[src/rtl/alaw_decode_arbiter_if.sv]
// alaw_decode_arbiter_if
//   Bundles the per-channel A-law sample inputs and the decoded-sample
//   output stream of alaw_decode_arbiter.
//   Parameters: NUM_CH (number of channels), CHW (channel index width).
//   Signals:
//     in_valid  [NUM_CH]    per-channel sample valid (source -> arbiter)
//     in_ready  [NUM_CH]    per-channel accept, one-hot or zero (arbiter -> source)
//     in_alaw   [8*NUM_CH]  channel i code at [8*i+7:8*i]
//     out_valid             decoded sample valid (arbiter -> sink)
//     out_ready             sink accept (sink -> arbiter)
//     out_lin   [13]        {sign, 12-bit magnitude}
//     out_ch    [CHW]       source channel of out_lin
//   Modports: master = sources/sink side, slave = arbiter side.
interface alaw_decode_arbiter_if #(
    parameter int NUM_CH = 4,
    parameter int CHW    = 2
);
    logic [NUM_CH-1:0]   in_valid;
    logic [NUM_CH-1:0]   in_ready;
    logic [8*NUM_CH-1:0] in_alaw;
    logic                out_valid;
    logic                out_ready;
    logic [12:0]         out_lin;
    logic [CHW-1:0]      out_ch;

    modport master (
        output in_valid, in_alaw, out_ready,
        input  in_ready, out_valid, out_lin, out_ch
    );

    modport slave (
        input  in_valid, in_alaw, out_ready,
        output in_ready, out_valid, out_lin, out_ch
    );
endinterface

[src/rtl/alaw_decode_arbiter.sv]
// alaw_decode_arbiter
//   Shares one combinational A-law expander between NUM_CH sample sources.
//   Round-robin arbitration with optional bursts of up to BURST samples per
//   grant; one registered valid/ready output stream tags every decoded
//   sample with its source channel (latency 1, one sample per cycle).
//   Optional feature macro: ALAW_ARB_STATS_EN adds saturating per-channel
//   accept counters (CNT_W wide) readable through cnt_sel/cnt_val.
//   Ports:
//     clk      rising-edge clock
//     rst      asynchronous reset, active high
//     cnt_sel  counter select            (ALAW_ARB_STATS_EN only)
//     cnt_val  selected counter value    (ALAW_ARB_STATS_EN only)
//     bus      alaw_decode_arbiter_if.slave (inputs, readies, decoded output)
module alaw_decode_arbiter #(
    parameter int NUM_CH = 4,
    parameter int CHW    = 2,
    parameter int BURST  = 1
`ifdef ALAW_ARB_STATS_EN
    ,
    parameter int CNT_W  = 16
`endif
) (
    input  logic                 clk,
    input  logic                 rst,
`ifdef ALAW_ARB_STATS_EN
    input  logic [CHW-1:0]       cnt_sel,
    output logic [CNT_W-1:0]     cnt_val,
`endif
    alaw_decode_arbiter_if.slave bus
);

    typedef enum logic {ARB, HOLD} state_t;

    state_t            state;
    logic [CHW-1:0]    rr_ptr;
    logic [CHW-1:0]    lock;
    logic [3:0]        burst_cnt;
    logic [CHW-1:0]    grant;
    logic              grant_found;
    logic [CHW-1:0]    sel_ch;
    logic [7:0]        sel_code;
    logic [NUM_CH-1:0] ready_vec;
    logic              slot_free;
    logic              xfer;
    logic              burst_done;

    // A-law expansion to {sign, 12-bit magnitude}. Segment 0 is linear
    // (2*mant+1); higher segments add the implicit leading one and shift.
    function automatic logic [12:0] expand(input logic [7:0] code);
        logic [2:0]  seg;
        logic [3:0]  mant;
        logic [11:0] mag;
        seg  = code[6:4];
        mant = code[3:0];
        if (seg == 3'd0) begin
            mag = {7'd0, mant, 1'b1};
        end else begin
            mag = {6'd0, 1'b1, mant, 1'b1} << (seg - 3'd1);
        end
        return {code[7], mag};
    endfunction

    function automatic logic [CHW-1:0] next_ch(input logic [CHW-1:0] ch);
        if (ch == CHW'(NUM_CH - 1)) begin
            return '0;
        end
        return ch + CHW'(1);
    endfunction

    assign slot_free  = ~bus.out_valid | bus.out_ready;
    assign burst_done = (burst_cnt + 4'd1) == 4'(BURST);

    // Round-robin search starting at rr_ptr; first valid channel wins.
    always_comb begin
        grant       = '0;
        grant_found = 1'b0;
        for (int k = 0; k < NUM_CH; k++) begin
            if (!grant_found && bus.in_valid[CHW'((int'(rr_ptr) + k) % NUM_CH)]) begin
                grant       = CHW'((int'(rr_ptr) + k) % NUM_CH);
                grant_found = 1'b1;
            end
        end
    end

    // In HOLD the locked channel keeps its ready regardless of its own
    // valid, so in_ready never waits on the channel it is offered to.
    // Ready is also suppressed while reset is asserted.
    always_comb begin
        ready_vec = '0;
        sel_ch    = (state == HOLD) ? lock : grant;
        if (!rst && (state == HOLD || grant_found)) begin
            ready_vec[sel_ch] = slot_free;
        end
    end

    always_comb begin
        sel_code = 8'h00;
        for (int k = 0; k < NUM_CH; k++) begin
            if (CHW'(k) == sel_ch) begin
                sel_code = bus.in_alaw[8*k +: 8];
            end
        end
    end

    assign bus.in_ready = ready_vec;
    assign xfer         = |(bus.in_valid & ready_vec);

    // Arbitration FSM. A stall never ends a burst; a lost valid on the
    // locked channel or reaching BURST transfers hands the grant onward.
    always_ff @(posedge clk or posedge rst) begin
        if (rst) begin
            state     <= ARB;
            rr_ptr    <= '0;
            lock      <= '0;
            burst_cnt <= '0;
        end else begin
            case (state)
                ARB: begin
                    if (xfer) begin
                        burst_cnt <= 4'd1;
                        if (BURST > 1) begin
                            state <= HOLD;
                            lock  <= grant;
                        end else begin
                            rr_ptr <= next_ch(grant);
                        end
                    end
                end
                HOLD: begin
                    if (!bus.in_valid[lock]) begin
                        state  <= ARB;
                        rr_ptr <= next_ch(lock);
                    end else if (xfer) begin
                        burst_cnt <= burst_cnt + 4'd1;
                        if (burst_done) begin
                            state  <= ARB;
                            rr_ptr <= next_ch(lock);
                        end
                    end
                end
                default: state <= ARB;
            endcase
        end
    end

    // Output register: a new transfer always finds the slot free, so it
    // may overwrite; otherwise a consumed sample simply clears valid.
    always_ff @(posedge clk or posedge rst) begin
        if (rst) begin
            bus.out_valid <= 1'b0;
            bus.out_lin   <= '0;
            bus.out_ch    <= '0;
        end else if (xfer) begin
            bus.out_valid <= 1'b1;
            bus.out_lin   <= expand(sel_code);
            bus.out_ch    <= sel_ch;
        end else if (bus.out_ready) begin
            bus.out_valid <= 1'b0;
        end
    end

`ifdef ALAW_ARB_STATS_EN
    logic [CNT_W-1:0] acc_cnt [NUM_CH];

    // Saturating per-channel accept counters.
    always_ff @(posedge clk or posedge rst) begin
        if (rst) begin
            for (int k = 0; k < NUM_CH; k++) begin
                acc_cnt[k] <= '0;
            end
        end else begin
            for (int k = 0; k < NUM_CH; k++) begin
                if (bus.in_valid[k] && ready_vec[k] && (acc_cnt[k] != '1)) begin
                    acc_cnt[k] <= acc_cnt[k] + CNT_W'(1);
                end
            end
        end
    end

    assign cnt_val = (int'(cnt_sel) < NUM_CH) ? acc_cnt[cnt_sel] : '0;
`endif

endmodule

[src/flat_wrapper.sv]
// flat-port wrapper written by rule: the top's interface ports become plain ports
module alaw_decode_arbiter_flat 
#(
    parameter int NUM_CH = 4,
    parameter int CHW    = 2,
    parameter int BURST  = 1

)
  (clk, rst, bus_in_valid, bus_in_alaw, bus_out_ready, bus_in_ready, bus_out_valid, bus_out_lin, bus_out_ch);
  alaw_decode_arbiter_if #(.NUM_CH(NUM_CH), .CHW(CHW)) bus_i ();
  input  logic clk;
  input  logic rst;
  input wire logic [$bits(bus_i.in_valid)-1:0] bus_in_valid;
  input wire logic [$bits(bus_i.in_alaw)-1:0] bus_in_alaw;
  input wire logic [$bits(bus_i.out_ready)-1:0] bus_out_ready;
  output wire logic [$bits(bus_i.in_ready)-1:0] bus_in_ready;
  output wire logic [$bits(bus_i.out_valid)-1:0] bus_out_valid;
  output wire logic [$bits(bus_i.out_lin)-1:0] bus_out_lin;
  output wire logic [$bits(bus_i.out_ch)-1:0] bus_out_ch;
  assign bus_i.in_valid = bus_in_valid;
  assign bus_i.in_alaw = bus_in_alaw;
  assign bus_i.out_ready = bus_out_ready;
  assign bus_in_ready = bus_i.in_ready;
  assign bus_out_valid = bus_i.out_valid;
  assign bus_out_lin = bus_i.out_lin;
  assign bus_out_ch = bus_i.out_ch;
  alaw_decode_arbiter #(.NUM_CH(NUM_CH), .CHW(CHW), .BURST(BURST)) u_core (.clk(clk), .rst(rst), .bus(bus_i));
endmodule
[config.mk]
export PLATFORM = ihp-sg13g2
export DESIGN_NAME = alaw_decode_arbiter_flat
export DESIGN_NICKNAME = d
export VERILOG_FILES = /design/src/rtl/alaw_decode_arbiter_if.sv /design/src/rtl/alaw_decode_arbiter.sv /design/src/flat_wrapper.sv
export SDC_FILE = /design/constraint.sdc
export NUM_CORES = 1
export LEC_CHECK = 0
export BUFFER_PORTS_ARGS = -buffer_cell sg13g2_buf_2
export CAP_MARGIN = 10
export CORE_MARGIN = 22
export CORE_UTILIZATION = 35
export CTS_CLUSTER_SIZE = 7
export DETAILED_ROUTE_END_ITERATION = 12
export PLACE_DENSITY_LB_ADDON = 0.08
export SLEW_MARGIN = 5
export SYNTH_ARGS = -nofsm -noshare
export SYNTH_HDL_FRONTEND = slang
export SYNTH_SLANG_ARGS = --single-unit
export TNS_END_PERCENT = 5
[constraint.sdc]
create_clock -name clk -period 2.4 [get_ports clk]
set_input_delay 0.48 -clock clk [delete_from_list [all_inputs] [get_ports clk]]
set_output_delay 0.48 -clock clk [all_outputs]
set_load 0.01 [all_outputs]
==> flow_summary.toml, run 1 <==
[status]
outcome = "complete, no violations"

[floorplanning]
start_util = 0.3691
pin_count = 59
dieHeight_um = 139.1
rows = 24
die_area_mm2 = 0.01935
coreArea_mm2 = 0.008578
die_x_um = 139.1
n_tap_cell = 0

[logic_synthesis]
synth_cell_types = 31
syn_nets = 255
synthTopCellsByCount = "dfrbpq_1, o21ai_1, nand2_1, a21o_1, a21oi_1"
synth.largest_area_cell = "dfrbpq_1"
synth_area_leaders = "dfrbpq_1, a21o_1, o21ai_1"
syn_avg_cell_area_um2 = 14.66
synthFlopType = "dfrbpq_1"
netlist_area_mm2 = 0.003166
ys_seq_elements = 23
synthCells = 216
yosys_warnings = 1
synth_seq_area_share = 0.3559
yosysTopAreaCellShare = 0.3559

[timing]
maxSlewViolCount = 0
fin_crit_ps = 2220
finalSetupViolations = 0
fin_tns_setup_ps = 0
grt_setup_unrepaired = "no"
hold_violations = 0
fin_worst_skew_ps = 5.945
fanout_violations = 0
post-route-period-util = 0.9251
layout_setup_ws_ps = 179.9
slew_headroom = 0.8563
max_clock_freq_mhz = 450.4
worst_slew_pin_slew_ps = 360.3

[critical_path]
path_buf_inv = 2
critPathMaxStageDelay_ps = 320
path_common_cell = "buf_2"
worstPathRequired_ps = 1920
crit_start = "bus_in_valid[1]"
path_delay_family = "simple AND/OR/NAND/NOR gates"
cp_cell_sequence = "buf_2 -> or2_1 -> nand4_1 -> nand2_2 -> o21ai_1 -> a21o_1 -> nor3_1 -> buf_2"
cp-start-kind = "input port"
crit_arrival_ps = 1740
cp_slowest_cell = "nand4_1"
regToRegStartpoint = "u_core.rr_ptr[1]$_DFFE_PP0P_"
critical_path_class = "input port to output pin"
endpoint_kind = "output pin"
crit_fanout = 6

[placement]
dp_hpwl_um = 6307
io_buffers = 58
dp_slack_ps = 200.9
globalplace.congestion = 0.5595
place_inst = 278

[clocking]
clk_pin_slew_ps = 40
cts_htree_levels = 2
cts_root_buf = "buf_4"
cts.sinks = 23
cts.path.max_buffers = 2
clk_latency_ps = 190
cts_setup_buffers = 0
hold_buffers = 0
post_cts_resized = 0
numCtsBuffers = 5
cts_tree = "done"

[routing]
viasPerCell = 6.239
ant_nets = 0
wl_per_cell_um = 27.46
drt-metal2-wl_um = 3939
vias = 1772
drt-total-wl_um = 7799
drt_iter0_drc = 97
metal3_length_um = 3794
metal4_length_um = 65
drc_errors = 0
dr.pass1.iters = 4

[power]
powerDensity_mw_per_mm2 = 501.8
vdd.ir_drop.worst_v = 0.002616
power.leakage_nw = 318.8

[worst_hold_path]
min_from = "u_core.bus.out_lin[9]$_DFFE_PP0P_"
min_path_type = "register to register"

[global_routing]
grt_max_degree = 9
grt_pass1_wl_um = 11870
grt_pass1_vias = 1891
gr-total-overflow = 0
antenna_found_initial = 0
grt_usage = 0.05505

[finish]
num-nets-final = 324
stdcell_count = 284
drive_gt1_frac = 0.2641
antenna-diode-count = 0
syn2layout_area_growth_pct = 16.96

[job]
cap_violations = 0
logic make-up after synthesis:
logic type	synth area share
XOR/XNOR	0.004585
flip-flops	0.3559
buffers and inverters	0.08768
AND/OR/NAND/NOR	0.2418
AO/OA/AOI/OAI	0.2636
multiplexers	0.04642
per-stage QoR:
stage	instance area (µm²)	total power, mW	hold slack, ps	util
6_report	3703	1.858	283.8	0.4317
5_1_grt	3703	1.992	305.7	0.4317
4_1_cts	3703	1.877	290.4	0.4317
3_5_place_dp	3625	1.715	278.7	0.4226
3_3_place_gp	3625	1.712	277.6	0.4226
2_1_floorplan	3166	1.491	286.2	-
state kept, by name (all words and copies together), names as in the netlist:
signal and flops:
u_core.bus.out_valid 1, u_core.burst_cnt 4, u_core.rr_ptr 2, u_core.state 1, u_core.bus.out_lin 13, u_core.bus.out_ch 2
worst paths after layout:
kind                            depth (start not counted)                                  to  slack, ps
worst max-delay path                                    8                     bus_in_ready[1]        180
min in group asynchronous                               2        u_core.rr_ptr[0]$_DFFE_PP0P_        650
worst max register to register                         10   u_core.bus.out_lin[3]$_DFFE_PP0P_        520
max in group asynchronous                               4  u_core.bus.out_lin[11]$_DFFE_PP0P_       1330
worst min register to register                          2   u_core.bus.out_lin[9]$_DFFE_PP0P_        280
worst min-delay path                                    2   u_core.bus.out_lin[9]$_DFFE_PP0P_        280
per-layer routing:
layer / track usage / share of wire
Metal2: 0.1327 / 0.51
Metal3: 0.09213 / 0.49
Metal4: 0 / 0.0083
Metal5: 0 / 0
layout make-up:
| class | instances | area (µm²) |
|---|---|---|
| repair buffers | 79 | 682.2 |
| clock buffers | 5 | 72.58 |
| inverters | 10 | 54.43 |
| fillers | 564 | 4875 |
| flip-flops and latches | 23 | 1127 |
| clock inverters | 1 | 5.443 |
| multi-input cells | 166 | 1762 |
cell usage in the layout, fill, tap and decap left out, types with 3 or more instances in the layout:
cell type / n
nand2_1: 21
or3_1: 7
mux2_1: 6
a21oi_2: 5
nand2b_1: 7
nand4_1: 3
a21oi_1: 13
buf_4: 5
a21o_1: 18
o21ai_1: 23
nor4_1: 8
nor2b_1: 5
inv_1: 11
nor2_1: 10
dfrbpq_1: 23
nand3_1: 3
a22oi_1: 3
nor3_1: 11
a221oi_1: 10
buf_2: 60
buf_1: 19
worst reg2reg max path, stage delays in order (launching register included):
cell and delay [ps]:
dfrbpq_1 250, nand2_1 70, a221oi_1 250, nor2_2 160, buf_1 160, a221oi_1 210, a21o_2 160, buf_1 150
nor4_1 80, nor4_1 200, o21ai_1 80
where the power goes:
part	switching [mW]	internal, mW
Combinational	0.536	0.402
Clock	0.0801	0.0780
Sequential	0.0509	0.711
Note: power is estimated with default switching activity, not from simulation.
==> inputs of run 2 (changes only) <==
--- a/config.mk
+++ b/config.mk
@@ -7,6 +7,7 @@
 export LEC_CHECK = 0
 export BUFFER_PORTS_ARGS = -buffer_cell sg13g2_buf_2
 export CAP_MARGIN = 10
+export CORE_ASPECT_RATIO = 0.6
 export CORE_MARGIN = 22
 export CORE_UTILIZATION = 35
 export CTS_CLUSTER_SIZE = 7
==> flow_summary.toml, run 2 (synthesized netlist as in run 1, its figures left out) <==
[status]
outcome = "complete, no violations"

[floorplanning]
coreArea_mm2 = 0.008791
die_x_um = 166.8
dieHeight_um = 117.7
die_area_mm2 = 0.01963
pin_count = 59
start_util = 0.3602
rows = 19
n_tap_cell = 0

[critical_path]
r2r_slack_ps = 490
crit_fanout = 7
path_buf_inv = 2
crit_arrival_ps = 1700
critical_path_class = "input port to output pin"
cp_slowest_cell = "a221oi_1"
regToRegStartpoint = "u_core.rr_ptr[1]$_DFFE_PP0P_"
path_delay_family = "compound AO/OA/AOI/OAI gates"
path_common_cell = "buf_2"
worstPathRequired_ps = 1920
r2r.worst_path.cells = 10
endpoint_kind = "output pin"
cp-start-kind = "input port"
critPathMaxStageDelay_ps = 270
worst_r2r_endpoint = "u_core.bus.out_lin[7]$_DFFE_PP0P_"
cp_cell_sequence = "buf_2 -> nand2_1 -> a221oi_1 -> nor2_2 -> o21ai_1 -> a21o_1 -> nor3_1 -> buf_2"

[clocking]
cts_setup_buffers = 0
hold_buffers = 0
cts.sinks = 23
cts_root_buf = "buf_4"
clk_pin_slew_ps = 50
numCtsBuffers = 5
post_cts_resized = 0
cts.path.max_buffers = 2
cts_htree_levels = 2
clk_latency_ps = 190
cts_tree = "done"

[timing]
grt_setup_unrepaired = "no"
fanout_violations = 0
max_clock_freq_mhz = 458.1
worst_slew_pin_slew_ps = 348.9
maxSlewViolCount = 0
finalSetupViolations = 0
slew_headroom = 0.8608
hold_ws_ps = 287.9
hold_violations = 0
layout_setup_ws_ps = 217.2
fin_crit_ps = 2183
post-route-period-util = 0.9095
fin_tns_setup_ps = 0
fin_worst_skew_ps = 3.930

[finish]
final_util = 0.4244
layout_commonest_cell = "buf_2"
n_fill_cell = 569
top_register = "u_core.bus.out_lin"
seq_area_mm2 = 0.001127
drive_gt1_frac = 0.2587
stdcell_count = 286
multi_input_area_mm2 = 0.001762
num-nets-final = 326
layout_common_cells = "buf_2, o21ai_1, dfrbpq_1, buf_1, nand2_1"
reg_top3 = "u_core.bus.out_lin x13, u_core.burst_cnt x4"
largest_reg_flops = 13
antenna-diode-count = 0
syn2layout_area_growth_pct = 17.82
final_area_mm2 = 0.003730

[job]
cap_violations = 0

[routing]
viasPerCell = 6.374
drt_iter0_drc = 106
dr.pass1.iters = 4
vias = 1823
drt-total-wl_um = 8112
drc_errors = 0
wl_per_cell_um = 28.36
ant_nets = 0

[worst_hold_path]
min_path_type = "register to register"
hold_end = "u_core.bus.out_lin[6]$_DFFE_PP0P_"
min_from = "u_core.bus.out_lin[6]$_DFFE_PP0P_"
min_path_cells = 2

[global_routing]
gr-total-overflow = 0
grt_pass1_vias = 1954
antenna_found_initial = 0
metal3_usage = 0.1089
grt_usage = 0.05599
grtUsagemetal2 = 0.1152
globalRoute.busiestLayer = "Metal2"
grt_pass1_wl_um = 12330
grt_use_metal4 = 0
grt_max_degree = 9

[placement]
dp_slack_ps = 197.2
globalplace.congestion = 0.5810
dp_hpwl_um = 6749
dpl_cell_area_mm2 = 0.003652
io_buffers = 58
place_inst = 280

[power]
power.leakage_nw = 331.7
power_mw = 1.889
vdd.ir_drop.worst_v = 0.004639
powerDensity_mw_per_mm2 = 506.5
==> run 2: cell count changes in the layout (fill, tap and decap cells not counted) <==
| cell | change |
|---|---|
| buf_1 | +3 |
| buf_2 | -2 |
| buf_8 | +1 |
==> run 2: where the power goes <==
part	switching [mW]	internal, mW
Clock	0.0883	0.0782
Sequential	0.0559	0.711
Combinational	0.546	0.410
Total	0.691	1.20
==> run 2: layout make-up <==
type	instances	area share
timing repair buffer	81	0.1902
clock inverter	1	0.001459
inverter	10	0.01459
multi-input combinational	166	0.4723
clock buffer	5	0.01946
sequential	23	0.3020
==> run 2: metal layers <==
layer | vias up | wire length [µm]
Metal3 | 39 | 4577
Metal2 | 844 | 3400
Metal4 | 0 | 133
Metal5 | - | 0
Metal1 | 940 | -
==> run 2: worst max-delay path by stage <==
stage / from / endpoint / slack, ps / cells after the start
6_report: bus_in_valid[0] / bus_in_ready[1] / 220 / 8
3_3_place_gp: bus_in_valid[0] / u_core.bus.out_lin[11]$_DFFE_PP0P_ / 260 / 11
2_1_floorplan: bus_in_valid[2] / bus_in_ready[1] / 370 / 10
5_1_grt: bus_in_valid[0] / bus_in_ready[3] / 80 / 8
4_1_cts: bus_in_valid[0] / bus_in_ready[1] / 230 / 8
3_5_place_dp: bus_in_valid[0] / u_core.bus.out_lin[11]$_DFFE_PP0P_ / 200 / 11
==> run 2: tightest hold or removal path, delay by kind of cell (launching register included) <==
family,cells,cell delay (ps)
simple gates,1,30
compound gates,1,40
flops,1,180
==> inputs of run 3 (changes only) <==
--- a/config.mk
+++ b/config.mk
@@ -5,6 +5,7 @@
 export SDC_FILE = /design/constraint.sdc
 export NUM_CORES = 1
 export LEC_CHECK = 0
+export ABC_AREA = 1
 export BUFFER_PORTS_ARGS = -buffer_cell sg13g2_buf_2
 export CAP_MARGIN = 10
 export CORE_ASPECT_RATIO = 0.6
==> flow_summary.toml, run 3 <==
[clocking]
cts_root_buf = "buf_4"
numCtsBuffers = 5
cts.path.max_buffers = 2
cts_tree = "done"
cts_htree_levels = 2
hold_buffers = 0
cts.sinks = 23
clk_latency_ps = 190
clk_pin_slew_ps = 40

[worst_hold_path]
min_path_type = "register to register"
min_path_cells = 2

[logic_synthesis]
ys_seq_elements = 23
synthTopCellsByCount = "nand2_1, nor2_1, inv_1, dfrbpq_1, nand3_1"
synthFlopType = "dfrbpq_1"
yosys_warnings = 1
synth_cell_types = 26
syn_nets = 341
synth.largest_area_cell = "dfrbpq_1"
netlist_area_mm2 = 0.003446
syn_avg_cell_area_um2 = 11.41
yosysTopAreaCellShare = 0.3270
synth_most_common_cell = "nand2_1"
synthCells = 302
synth_area_leaders = "dfrbpq_1, nand2_1, nor2_1"
synth_seq_area_share = 0.3270

[critical_path]
worstPathRequired_ps = 1920
crit_start = "u_core.rr_ptr[0]$_DFFE_PP0P_"
cp-start-kind = "register"
endpoint_kind = "output pin"
crit_fanout = 8
crit_arrival_ps = 1720
worst_r2r_endpoint = "u_core.bus.out_lin[7]$_DFFE_PP0P_"
critPathCapture = "bus_in_ready[1]"
regToRegStartpoint = "u_core.rr_ptr[0]$_DFFE_PP0P_"
critical_path_class = "register to output pin"
r2r.worst_path.cells = 18
r2r_slack_ps = 290

[finish]
multi_input_area_mm2 = 0.002010
top_register = "u_core.bus.out_lin"
antenna-diode-count = 0
num-nets-final = 421
layout_commonest_cell = "nand2_1"
final_area_mm2 = 0.004106
syn2layout_area_growth_pct = 19.17
seq_area_mm2 = 0.001127
stdcell_count = 381
drive_gt1_frac = 0.2336
reg_top3 = "u_core.bus.out_lin x13, u_core.burst_cnt x4"
n_fill_cell = 663
largest_reg_flops = 13
layout_common_cells = "nand2_1, buf_2, nor2_1, inv_1, dfrbpq_1"

[timing]
hold_ws_ps = 291.6
grt_setup_unrepaired = "no"
maxSlewViolCount = 0
max_clock_freq_mhz = 455.1
finalSetupViolations = 0
fin_worst_skew_ps = 5.192
hold_violations = 0
post-route-period-util = 0.9155
fin_crit_ps = 2197
slew_headroom = 0.9062
fin_tns_setup_ps = 0
worst_slew_pin_slew_ps = 235.1
fanout_violations = 0

[floorplanning]
die_area_mm2 = 0.02080
n_tap_cell = 0
die_x_um = 172.1
pin_count = 59
rows = 20
dieHeight_um = 120.9
coreArea_mm2 = 0.009653
start_util = 0.3570

[placement]
dp_hpwl_um = 7601
dpl_cell_area_mm2 = 0.004019
place_inst = 374
globalplace.congestion = 0.5713
io_buffers = 58

[global_routing]
gr-total-overflow = 0
antenna_found_initial = 0
grt_pass1_wl_um = 14000
grt_pass1_vias = 2311
grt_usage = 0.06014
grt_max_degree = 9

[routing]
viasPerCell = 5.352
drt_iter0_drc = 66
drt-metal2-wl_um = 3883
ant_nets = 0
metal4_length_um = 55
drt-total-wl_um = 8865
dr.pass1.iters = 4
vias = 2039
drc_errors = 0
wl_per_cell_um = 23.27
metal3_length_um = 4926

[status]
outcome = "complete, no violations"

[job]
cap_violations = 0
-- run 3: cell count changes in the layout (fill, tap and decap cells not counted), sizes merged, moves of 5 or more --
cell	previous run	this run
nand2b	7	2
inv	11	33
nand3	3	17
a21o	20	2
a221oi	10	0
mux2	6	1
nor2	11	45
or3	7	0
o21ai	23	13
nand2	22	116
nor4	8	0
-- run 3: per-stage QoR --
stage	setup WS, ps	util
4_1_cts	148.9	0.4244
3_5_place_dp	95.09	0.4164
6_report	202.7	0.4254
2_1_floorplan	563.6	-
5_1_grt	10.13	0.4254
3_3_place_gp	107.0	0.4164
-- run 3: worst max-delay path: stages, from the launching register on --
cell and delay [ps]:
dfrbpq_1 260, buf_2 160, xnor2_1 120, nand2_1 60, nand2_1 80, nor2b_1 90
nor2_1 60, inv_1 50, nand3_1 70, buf_1 160, nor2_2 200, and2_1 130
buf_2 90
-- run 3: how the worst min path moves through the flow --
stage                                             end                               from  slack (ps)
CTS                 u_core.bus.out_lin[0]$_DFFE_PP0P_  u_core.bus.out_lin[0]$_DFFE_PP0P_         300
global placement    u_core.bus.out_lin[0]$_DFFE_PP0P_  u_core.bus.out_lin[0]$_DFFE_PP0P_         280
floorplan             u_core.burst_cnt[2]$_DFFE_PP0P_    u_core.burst_cnt[2]$_DFFE_PP0P_         270
finish              u_core.bus.out_lin[0]$_DFFE_PP0P_  u_core.bus.out_lin[0]$_DFFE_PP0P_         290
global route        u_core.bus.out_lin[9]$_DFFE_PP0P_  u_core.bus.out_lin[9]$_DFFE_PP0P_         320
detailed placement  u_core.bus.out_lin[0]$_DFFE_PP0P_  u_core.bus.out_lin[0]$_DFFE_PP0P_         280
-- run 3: cell families (layout without fill, tap and decap cells) --
group / Yosys count / count (layout) / synth area share
XOR/XNOR: 2 / 2 / 0.008426
buffers and inverters: 38 / 117 / 0.08952
AO/OA/AOI/OAI: 32 / 32 / 0.08688
multiplexers: 1 / 1 / 0.005266
AND/OR/NAND/NOR: 206 / 206 / 0.4829
flip-flops: 23 / 23 / 0.3270
-- run 3: layout make-up --
| cell class | count | area share |
|---|---|---|
| flip-flops and latches | 23 | 0.2744 |
| inverters | 32 | 0.04551 |
| clock inverters | 1 | 0.001326 |
| repair buffers | 79 | 0.1715 |
| multi-input cells | 241 | 0.4896 |
| clock buffers | 5 | 0.01768 |
-- run 3: timing repair --
action	4_1_cts	5_1_grt
setup buffers	0	1
gates resized for setup	0	1
endpoints found under the setup margin	0	12
-- run 3: metal layers --
metal	track usage	share of wire
Metal2	0.1178	0.44
Metal3	0.1214	0.56
Metal4	0	0.0062
Metal5	0	0
Power of run 3 is not shown: default switching activity piles up to over one toggle a cycle in this logic, so the estimate is an artifact.
